$ cat config.mk
export PLATFORM = asap7
export DESIGN_NAME = harmonic_mixer_flat
export DESIGN_NICKNAME = d
export VERILOG_FILES = /design/src/rtl/harmonic_mixer_if.sv /design/src/rtl/harmonic_mixer.sv /design/src/flat_wrapper.sv
export SDC_FILE = /design/constraint.sdc
export NUM_CORES = 1
export LEC_CHECK = 0
export ABC_AREA = 1
export BUFFER_PORTS_ARGS = -buffer_cell BUFx2_ASAP7_75t_R
export CAP_MARGIN = 20
export CELL_PAD_IN_SITES_DETAIL_PLACEMENT = 0
export CELL_PAD_IN_SITES_GLOBAL_PLACEMENT = 1
export CORE_ASPECT_RATIO = 0.5
export CORE_MARGIN = 1.2
export CORE_UTILIZATION = 49
export CORNER = WC
export CTS_CLUSTER_SIZE = 16
export DETAILED_ROUTE_END_ITERATION = 8
export PLACE_DENSITY = 0.95
export SYNTH_ARGS = -nofsm -noshare
export SYNTH_HDL_FRONTEND = slang
export SYNTH_SLANG_ARGS = --single-unit
$ cat constraint.sdc
# times in ps, capacitances in fF
create_clock -name clock -period 1790 [get_ports clock]
set_input_delay 179 -clock clock [delete_from_list [all_inputs] [get_ports clock]]
set_output_delay 179 -clock clock [all_outputs]
set_load 1 [all_outputs]
$ cat src/rtl/harmonic_mixer_if.sv
// Bundle between the harmonic mixer and its environment: frame control, upstream position handshake, sine ROM port, mixed output.
// No storage; timing is set entirely by the mixer (ROM data expected one clock after lut_addr).
// Upstream back-pressure: the mixer waits on sample_ready and acknowledges each position with next_sample.
interface harmonic_mixer_if #(
  parameter int LUT_ADDR_W = 11
);
  logic                  sample_clock;
  logic [7:0]            harmonic_count;
  logic [7:0]            decay;
  logic                  sample_ready;
  logic [15:0]           sample_position;
  logic                  next_sample;
  logic [7:0]            harmonic;
  logic [LUT_ADDR_W-1:0] lut_addr;
  logic signed [15:0]    lut_data;
  logic signed [23:0]    mix_out;
  logic                  mix_valid;
  logic                  busy;
  logic                  overrun;

  // Mixer side.
  modport master (
    input  sample_clock, harmonic_count, decay, sample_ready, sample_position, lut_data,
    output next_sample, harmonic, lut_addr, mix_out, mix_valid, busy, overrun
  );

  // Environment side: frame tick source, position generator, sine ROM and output sink.
  modport slave (
    output sample_clock, harmonic_count, decay, sample_ready, sample_position, lut_data,
    input  next_sample, harmonic, lut_addr, mix_out, mix_valid, busy, overrun
  );
endinterface

$ cat src/rtl/harmonic_mixer.sv
// Sums N decaying sine harmonics per sample tick into one signed 24-bit output sample.
// Latency: 4 cycles per harmonic once its position is ready, plus 2 cycles of frame overhead.
// Back-pressure: holds in WAIT_POS until sample_ready; sample ticks while busy are dropped and flagged.
module harmonic_mixer #(
  parameter int HARMONIC_MAX = 64,
  parameter int LUT_ADDR_W   = 11
) (
  input logic              clock,
  input logic              reset,
  harmonic_mixer_if.master bus
);

  typedef enum logic [2:0] {
    IDLE     = 3'd0,
    WAIT_POS = 3'd1,
    LOOKUP   = 3'd2,
    MAC      = 3'd3,
    ADVANCE  = 3'd4,
    DONE     = 3'd5
  } state_t;

  localparam logic [8:0] N_MAX = 9'(HARMONIC_MAX);

  state_t                 state;
  state_t                 state_nx;
  logic [7:0]             harm;
  logic [8:0]             n_lim;
  logic [8:0]             n_start;
  logic [7:0]             decay_q;
  logic [7:0]             amp;
  logic [7:0]             amp_next;
  logic signed [23:0]     acc;
  logic [LUT_ADDR_W-1:0]  addr;
  logic signed [23:0]     mix;
  logic                   mix_vld;
  logic                   last_harm;
  logic signed [24:0]     lut_ext;
  logic signed [24:0]     amp_ext;
  logic signed [24:0]     prod;
  logic signed [23:0]     term;

  // Product of signed ROM sample and unsigned amplitude; |product| < 2^23 so 25 bits never wrap.
  assign lut_ext   = $signed({{9{bus.lut_data[15]}}, bus.lut_data});
  assign amp_ext   = $signed({17'd0, amp});
  assign prod      = lut_ext * amp_ext;
  assign term      = 24'(prod >>> 8);
  assign amp_next  = 8'(({8'd0, amp} * {8'd0, decay_q}) >> 8);
  assign last_harm = ({1'b0, harm} == (n_lim - 9'd1));

  assign bus.harmonic  = harm;
  assign bus.lut_addr  = addr;
  assign bus.mix_out   = mix;
  assign bus.mix_valid = mix_vld;

  // Frame length: a zero request still sums one harmonic, and never more than HARMONIC_MAX.
  always_comb begin
    n_start = {1'b0, bus.harmonic_count};
    if (n_start == 9'd0) n_start = 9'd1;
    if (n_start > N_MAX) n_start = N_MAX;
  end

  // State register.
  always_ff @(posedge clock or negedge reset) begin
    if (!reset) state <= IDLE;
    else        state <= state_nx;
  end

  // Next-state and state-decoded outputs; a tick outside IDLE only raises overrun.
  always_comb begin
    state_nx        = state;
    bus.next_sample = 1'b0;
    bus.busy        = (state != IDLE);
    bus.overrun     = bus.sample_clock && (state != IDLE);
    case (state)
      IDLE:     if (bus.sample_clock) state_nx = WAIT_POS;
      WAIT_POS: if (bus.sample_ready) state_nx = LOOKUP;
      LOOKUP:   state_nx = MAC;
      MAC:      state_nx = ADVANCE;
      ADVANCE: begin
        bus.next_sample = 1'b1;
        state_nx        = last_harm ? DONE : WAIT_POS;
      end
      DONE:     state_nx = IDLE;
      default:  state_nx = IDLE;
    endcase
  end

  // Datapath: frame setup, ROM address capture, accumulate, amplitude decay, output load.
  always_ff @(posedge clock or negedge reset) begin
    if (!reset) begin
      harm    <= 8'd0;
      n_lim   <= 9'd0;
      decay_q <= 8'd0;
      amp     <= 8'd0;
      acc     <= 24'sd0;
      addr    <= '0;
      mix     <= 24'sd0;
      mix_vld <= 1'b0;
    end else begin
      mix_vld <= 1'b0;
      case (state)
        IDLE: begin
          if (bus.sample_clock) begin
            acc     <= 24'sd0;
            amp     <= 8'hFF;
            n_lim   <= n_start;
            decay_q <= bus.decay;
            harm    <= 8'd0;
          end
        end
        WAIT_POS: begin
          if (bus.sample_ready) addr <= LUT_ADDR_W'(bus.sample_position >> (16 - LUT_ADDR_W));
        end
        MAC: acc <= acc + term;
        ADVANCE: begin
          if (last_harm) begin
            harm <= 8'd0;
          end else begin
            harm <= harm + 8'd1;
            amp  <= amp_next;
          end
        end
        DONE: begin
          mix     <= acc;
          mix_vld <= 1'b1;
        end
        default: ;
      endcase
    end
  end

endmodule

$ cat src/flat_wrapper.sv
// flat-port wrapper written by rule: the top's interface ports become plain ports
module harmonic_mixer_flat 
#(
  parameter int HARMONIC_MAX = 64,
  parameter int LUT_ADDR_W   = 11
)
  (clock, reset, bus_sample_clock, bus_harmonic_count, bus_decay, bus_sample_ready, bus_sample_position, bus_lut_data, bus_next_sample, bus_harmonic, bus_lut_addr, bus_mix_out, bus_mix_valid, bus_busy, bus_overrun);
  harmonic_mixer_if #(.LUT_ADDR_W(LUT_ADDR_W)) bus_i ();
  input logic clock;
  input logic reset;
  input wire logic [$bits(bus_i.sample_clock)-1:0] bus_sample_clock;
  input wire logic [$bits(bus_i.harmonic_count)-1:0] bus_harmonic_count;
  input wire logic [$bits(bus_i.decay)-1:0] bus_decay;
  input wire logic [$bits(bus_i.sample_ready)-1:0] bus_sample_ready;
  input wire logic [$bits(bus_i.sample_position)-1:0] bus_sample_position;
  input wire logic [$bits(bus_i.lut_data)-1:0] bus_lut_data;
  output wire logic [$bits(bus_i.next_sample)-1:0] bus_next_sample;
  output wire logic [$bits(bus_i.harmonic)-1:0] bus_harmonic;
  output wire logic [$bits(bus_i.lut_addr)-1:0] bus_lut_addr;
  output wire logic [$bits(bus_i.mix_out)-1:0] bus_mix_out;
  output wire logic [$bits(bus_i.mix_valid)-1:0] bus_mix_valid;
  output wire logic [$bits(bus_i.busy)-1:0] bus_busy;
  output wire logic [$bits(bus_i.overrun)-1:0] bus_overrun;
  assign bus_i.sample_clock = bus_sample_clock;
  assign bus_i.harmonic_count = bus_harmonic_count;
  assign bus_i.decay = bus_decay;
  assign bus_i.sample_ready = bus_sample_ready;
  assign bus_i.sample_position = bus_sample_position;
  assign bus_i.lut_data = bus_lut_data;
  assign bus_next_sample = bus_i.next_sample;
  assign bus_harmonic = bus_i.harmonic;
  assign bus_lut_addr = bus_i.lut_addr;
  assign bus_mix_out = bus_i.mix_out;
  assign bus_mix_valid = bus_i.mix_valid;
  assign bus_busy = bus_i.busy;
  assign bus_overrun = bus_i.overrun;
  harmonic_mixer #(.HARMONIC_MAX(HARMONIC_MAX), .LUT_ADDR_W(LUT_ADDR_W)) u_core (.clock(clock), .reset(reset), .bus(bus_i));
endmodule
==> key figures, run 1 <==
Synthesis
  • Leading area contributor after synthesis: DFFASRHQNx1
  • Register bit total from synthesis: 94
  • Post-synth ARST share: 1.00
  • Synth top area share: 0.185
  • Yosys warns: 1
  • Main flop type after synthesis: DFFASRHQNx1
  • Unique masters post-synth: 38
  • Sequential fraction of the synthesis area: 0.185
  • Avg Inst Size Synth: 0.112 µm²
  • Mapped Cells: 1712
  • Synth Cell Area: 192 µm²
  • Synth area leaders: DFFASRHQNx1 19%, FAx1 13%, NOR2x1 13%

Drt
  • Post-DR wirelength/cell: 1.80 µm
  • Vias: 13400
  • DR vias/cell: 6.74
  • Final wirelength: 3.58 mm
  • TritonRoute pass-1 iters: 4
  • Post-DRT Antenna Nets: 0
  • Initial drt markers: 255
  • Remaining DRCs: 0

Placed design
  • Hpwl dp: 3.00 mm
  • Routability cong.: 0.582
  • IO Port Bufs: 93
  • Dpl cells: 1971

Timing
  • Tmin final: 1482 ps
  • Max-slew violation count: 0
  • Hold Fails Final Rpt: 0
  • Worst-margin pin slew: 268 ps
  • Hold WS: 85.6 ps
  • Max Clock Skew: 7.96 ps
  • Final setup vio count: 0
  • Fmax: 675 MHz
  • Rel. slew slack: 0.163
  • Setup TNS Final: 0 ps
  • Period utilization: 0.828
  • RSZ-0062 raised after global routing: no

Setup path
  • Critical-path top delay cell: FAx1
  • Worst EP required: 1846 ps
  • CP Launch Type: flop
  • Critical Path AT: 1538 ps
  • Worst stage delay on the critical path: 215 ps
  • Worst-path cell chain: BUFx2 > XOR2x2 > NAND2x2 > INVx4 > AOI21x1 > FAx1 > FAx1 > INVx1 > FAx1 > XOR2x2 > AND3x1 > INVx1 > AOI21x1 > NAND2x1 > AOI21x1 > OAI21x1 > NAND2x2 > NAND2x2 > OR2x2 > NAND2x1 > OAI21x1 > AND2x2 > OAI21x1
  • Critical path buffers and inverters: 4
  • Worst Setup End Kind: flop
  • Cell family with most CP delay: adder cells
  • Setup CP Type: reg2reg
  • Peak fanout along the critical path: 20

Floorplan
  • Die H: 16.4 µm
  • Starting density of the core: 0.500
  • Die area: 499 µm²
  • Die Wd: 30.4 µm
  • I/O pins: 99
  • Row cnt: 51
  • Core area: 385 µm²

Final layout
  • Fin cells: 1987
  • Commonest non-fill, non-tap cell in the layout: INVx1
  • Ant. Diodes: 0
  • Nets: 2030
  • Share of cells above drive strength 1: 0.203
  • Leading cell types in the layout, fill and taps excluded: 383 x INVx1, 285 x NOR2x1, 132 x NAND2x1, 124 x FAx1, 105 x OAI21x1
  • Area Growth Syn to Fin: 6.91%

CTS
  • CTS buffer count: 9
  • Post_cts resized: 0
  • Worst-skew pair later-pin latency: 87 ps
  • Hold_buf cts: 0
  • Clk root buf: BUFx8
  • H-tree depth: 3
  • Clk buf depth: 2
  • CTS tree: done
  • Clock sink count: 94
  • Worst-path clk slew: 29 ps
  • Postcts setup bufs: 0

Global routing
  • Pin count of the biggest net entering global routing: 60
  • Vias in the first global route: 12700
  • Grt total ovfl: 0
  • Global-route wire length before repair: 5.98 mm
  • Total Routing Usage GR: 0.0909

Min path
  • HP Class: reg2reg

Run
  • Max Cap Viol: 0

Status
  • Status: completed
==> layer usage <==
layer  wire (µm)  track usage  vias to the layer above
M7             0            0                        -
M6             0            0                        0
M5           108       0.0198                        0
M4           332       0.0180                      107
M3          1790        0.189                      707
M2          1350        0.214                     7462
M1             -            -                     5109
==> cell usage after synthesis (4+ instances only) <==
cell and number:
AND2x2 66, AND3x1 32, AO21x1 86, AO221x1 6, AO22x1 6, AO32x1 19
AOI21x1 79, BUFx2 61, BUFx6f 4, DFFASRHQNx1 94, FAx1 124, INVx1 383
INVx2 9, MAJx2 7, NAND2x1 132, NAND2x2 12, NAND3x1 15, NOR2x1 285
NOR2x2 5, OA21x2 29, OA22x2 8, OAI21x1 105, OR2x2 7, OR3x1 9
XNOR2x2 15, XOR2x2 93
==> sequential cells by signal, indices dropped and copies added (netlist names) <==
signal                count
u_core.acc               24
u_core.bus.mix_out       24
u_core.bus.lut_addr      11
u_core.amp                8
u_core.decay_q            8
u_core.state              3
u_core.n_lim              7
u_core.bus.harmonic       8
u_core.bus.mix_valid      1
==> through the flow <==
stage | util | instance area [µm²] | worst slack (ps)
global placement | 0.526 | 203 | 281
detailed placement | 0.526 | 203 | 263
global route | 0.534 | 206 | 235
floorplan | - | 196 | 417
finish | 0.534 | 206 | 308
CTS | 0.534 | 206 | 300
==> logic make-up (layout without fill, tap and decap cells) <==
group,count (synthesis),after routing,share of synthesized area
compound gates,344,344,0.198
buf+inv,464,518,0.119
simple gates,570,570,0.271
flops,94,94,0.185
fa+ha+maj,131,131,0.136
other cells,1,94,0.000227
xor+xnor,108,108,0.0900
==> path summary, 6_finish.rpt <==
kind	slack (ps)	end	startpoint	cells past startpoint
worst max-delay path	308	u_core.acc[21]$_DFFE_PN0P_	u_core.amp[4]$_DFFE_PN0P_	23
min in group asynchronous	114	u_core.bus.mix_out[15]$_DFFE_PN0P_	reset	1
worst max register to register	308	u_core.acc[21]$_DFFE_PN0P_	u_core.amp[4]$_DFFE_PN0P_	23
max in group asynchronous	1485	u_core.decay_q[2]$_DFFE_PN0P_	reset	2
worst min-delay path	86	u_core.acc[1]$_DFFE_PN0P_	u_core.acc[1]$_DFFE_PN0P_	1
worst min register to register	86	u_core.acc[1]$_DFFE_PN0P_	u_core.acc[1]$_DFFE_PN0P_	1
==> final cells by class <==
class / instances / area (µm²)
Tap cell: 128 / 3.73
Timing Repair Buffer: 107 / 7.89
Fill cell: 2094 / 179
Clock buffer: 10 / 1.78
Multi-Input combinational cell: 1153 / 134
Tie cell: 94 / 4.11
Clock inverter: 6 / 1.24
Sequential cell: 94 / 35.6
Inverter: 395 / 17.5
Power of run 1 is not shown: default switching activity piles up to over one toggle a cycle in this logic, so the estimate is an artifact.
==> inputs of run 2 (changes only) <==
clock period = 1441 ps   (was 1790 ps; I/O delays follow)
==> run 2 against run 1 <==
Wire length shrank 0.56%. Core utilization grew 0.22 points. Clock-buffer cell count shrank 1. Worst setup slack lost 230 ps. Final cell count grew 0.70%. Non-clock buffer count grew 14. First-iteration DRC count grew 27%. Register-to-register slack lost 230 ps. Flip-flop and latch count is the same. Die area is the same. Global-route usage shrank 0.054 points. Fmax grew 9.0%.
==> key figures, run 2 (synthesis results as in run 1) <==
Setup path
  • Cell family with most CP delay: simple AND/OR/NAND/NOR gates
  • Critical path buffers and inverters: 5
  • CP Launch Type: flop
  • Peak fanout along the critical path: 10
  • Worst Setup End Kind: flop
  • Setup CP Type: reg2reg
  • Worst stage delay on the critical path: 145 ps
  • Worst EP required: 1495 ps
  • Critical-path top delay cell: DFFASRHQNx1
  • Critical Path AT: 1414 ps

Placed design
  • Hpwl dp: 3.01 mm
  • Routability cong.: 0.581
  • Post-DP Area: 204 µm²
  • IO Port Bufs: 93

Timing
  • Worst-margin pin slew: 258 ps
  • Final setup vio count: 0
  • Rel. slew slack: 0.194
  • Fmax: 736 MHz
  • Tmin final: 1359 ps
  • RSZ-0062 raised after global routing: no
  • Setup TNS Final: 0 ps
  • Max-slew violation count: 0
  • Period utilization: 0.943
  • Hold Fails Final Rpt: 0
  • Max Clock Skew: 6.53 ps

CTS
  • H-tree depth: 3
  • Hold_buf cts: 0
  • Clk root buf: BUFx8
  • Worst-path clk slew: 32 ps
  • Clock sink count: 94
  • CTS tree: done
  • Worst-skew pair later-pin latency: 84 ps
  • Post_cts resized: 0
  • Clk buf depth: 2
  • Postcts setup bufs: 0
  • CTS buffer count: 9

Final layout
  • Fillers: 2133
  • Nets: 2044
  • Commonest non-fill, non-tap cell in the layout: INVx1
  • Leading cell types in the layout, fill and taps excluded: 383 x INVx1, 285 x NOR2x1, 132 x NAND2x1, 124 x FAx1, 114 x BUFx2
  • Fin util: 0.536
  • Final Cell Area: 207 µm²
  • Area Growth Syn to Fin: 7.35%
  • Ant. Diodes: 0
  • Share of cells above drive strength 1: 0.209

Floorplan
  • Row cnt: 51
  • Die H: 16.4 µm
  • Starting density of the core: 0.500
  • I/O pins: 99
  • Core area: 385 µm²
  • Die area: 499 µm²
  • Die Wd: 30.4 µm

Drt
  • Remaining DRCs: 0
  • TritonRoute pass-1 iters: 5
  • Initial drt markers: 324
  • Vias: 13500
  • Post-DRT Antenna Nets: 0
  • DR vias/cell: 6.72
  • Final wirelength: 3.56 mm
  • Post-DR wirelength/cell: 1.78 µm

Global routing
  • Grt total ovfl: 0
  • Vias in the first global route: 12500
  • Total Routing Usage GR: 0.0904
  • Pin count of the biggest net entering global routing: 54
  • Global-route wire length before repair: 5.95 mm

Run
  • Max Cap Viol: 0

Min path
  • HP Class: in2async

Status
  • Status: completed
## run 2: changes by cell type in the layout (fill, tap and decap cells not counted)
| cell | change |
|---|---|
| INVx4 | -1 |
| INVx8 | +1 |
| INVx6 | +2 |
| BUFx10 | -1 |
| CKINVDCx5p33 | -1 |
| BUFx2 | +10 |
| BUFx3 | +4 |
## run 2: per-layer routing
layer,up-vias,wire length (µm),GRT usage
M1,5133,-,-
M3,680,1760,0.185
M4,105,324,0.0162
M6,0,0,0
M5,2,103,0.0198
M2,7534,1370,0.217
M7,-,0,0
## run 2: final timing paths
| path | start | endpoint | slack, ps | cells after the start |
|---|---|---|---|---|
| max in group asynchronous | reset | u_core.decay_q[3]$_DFFE_PN0P_ | 1164 | 2 |
| setup / recovery | u_core.amp[2]$_DFFE_PN0P_ | u_core.acc[21]$_DFFE_PN0P_ | 82 | 25 |
| min in group clock | bus_decay[3] | u_core.decay_q[3]$_DFFE_PN0P_ | 87 | 2 |
| setup reg to reg | u_core.amp[2]$_DFFE_PN0P_ | u_core.acc[21]$_DFFE_PN0P_ | 82 | 25 |
| hold / removal | reset | u_core.acc[17]$_DFFE_PN0P_ | 86 | 1 |
| hold reg to reg | u_core.acc[1]$_DFFE_PN0P_ | u_core.acc[1]$_DFFE_PN0P_ | 87 | 1 |
## run 2: final cells by class
cell class	count	area (µm²)	area share
Multi-Input combinational cell	1153	134	0.648
Sequential cell	94	35.6	0.173
Inverter	395	17.5	0.0849
Timing Repair Buffer	121	8.97	0.0434
Tie cell	94	4.11	0.0199
Tap cell	128	3.73	0.0181
Clock buffer	9	1.57	0.00762
Clock inverter	7	1.21	0.00586
## run 2: through the flow
step | instances | hold WS [ps] | setup WS, ps
floorplan | 1805 | 81.3 | 80.7
global placement | 1985 | 84.7 | 51.9
detailed placement | 1985 | 83.9 | 32.4
CTS | 2001 | 82.1 | 83.9
global route | 2001 | 81.8 | 5.24
finish | 2001 | 86.2 | 81.8
Power of run 2 is left out for the same reason.
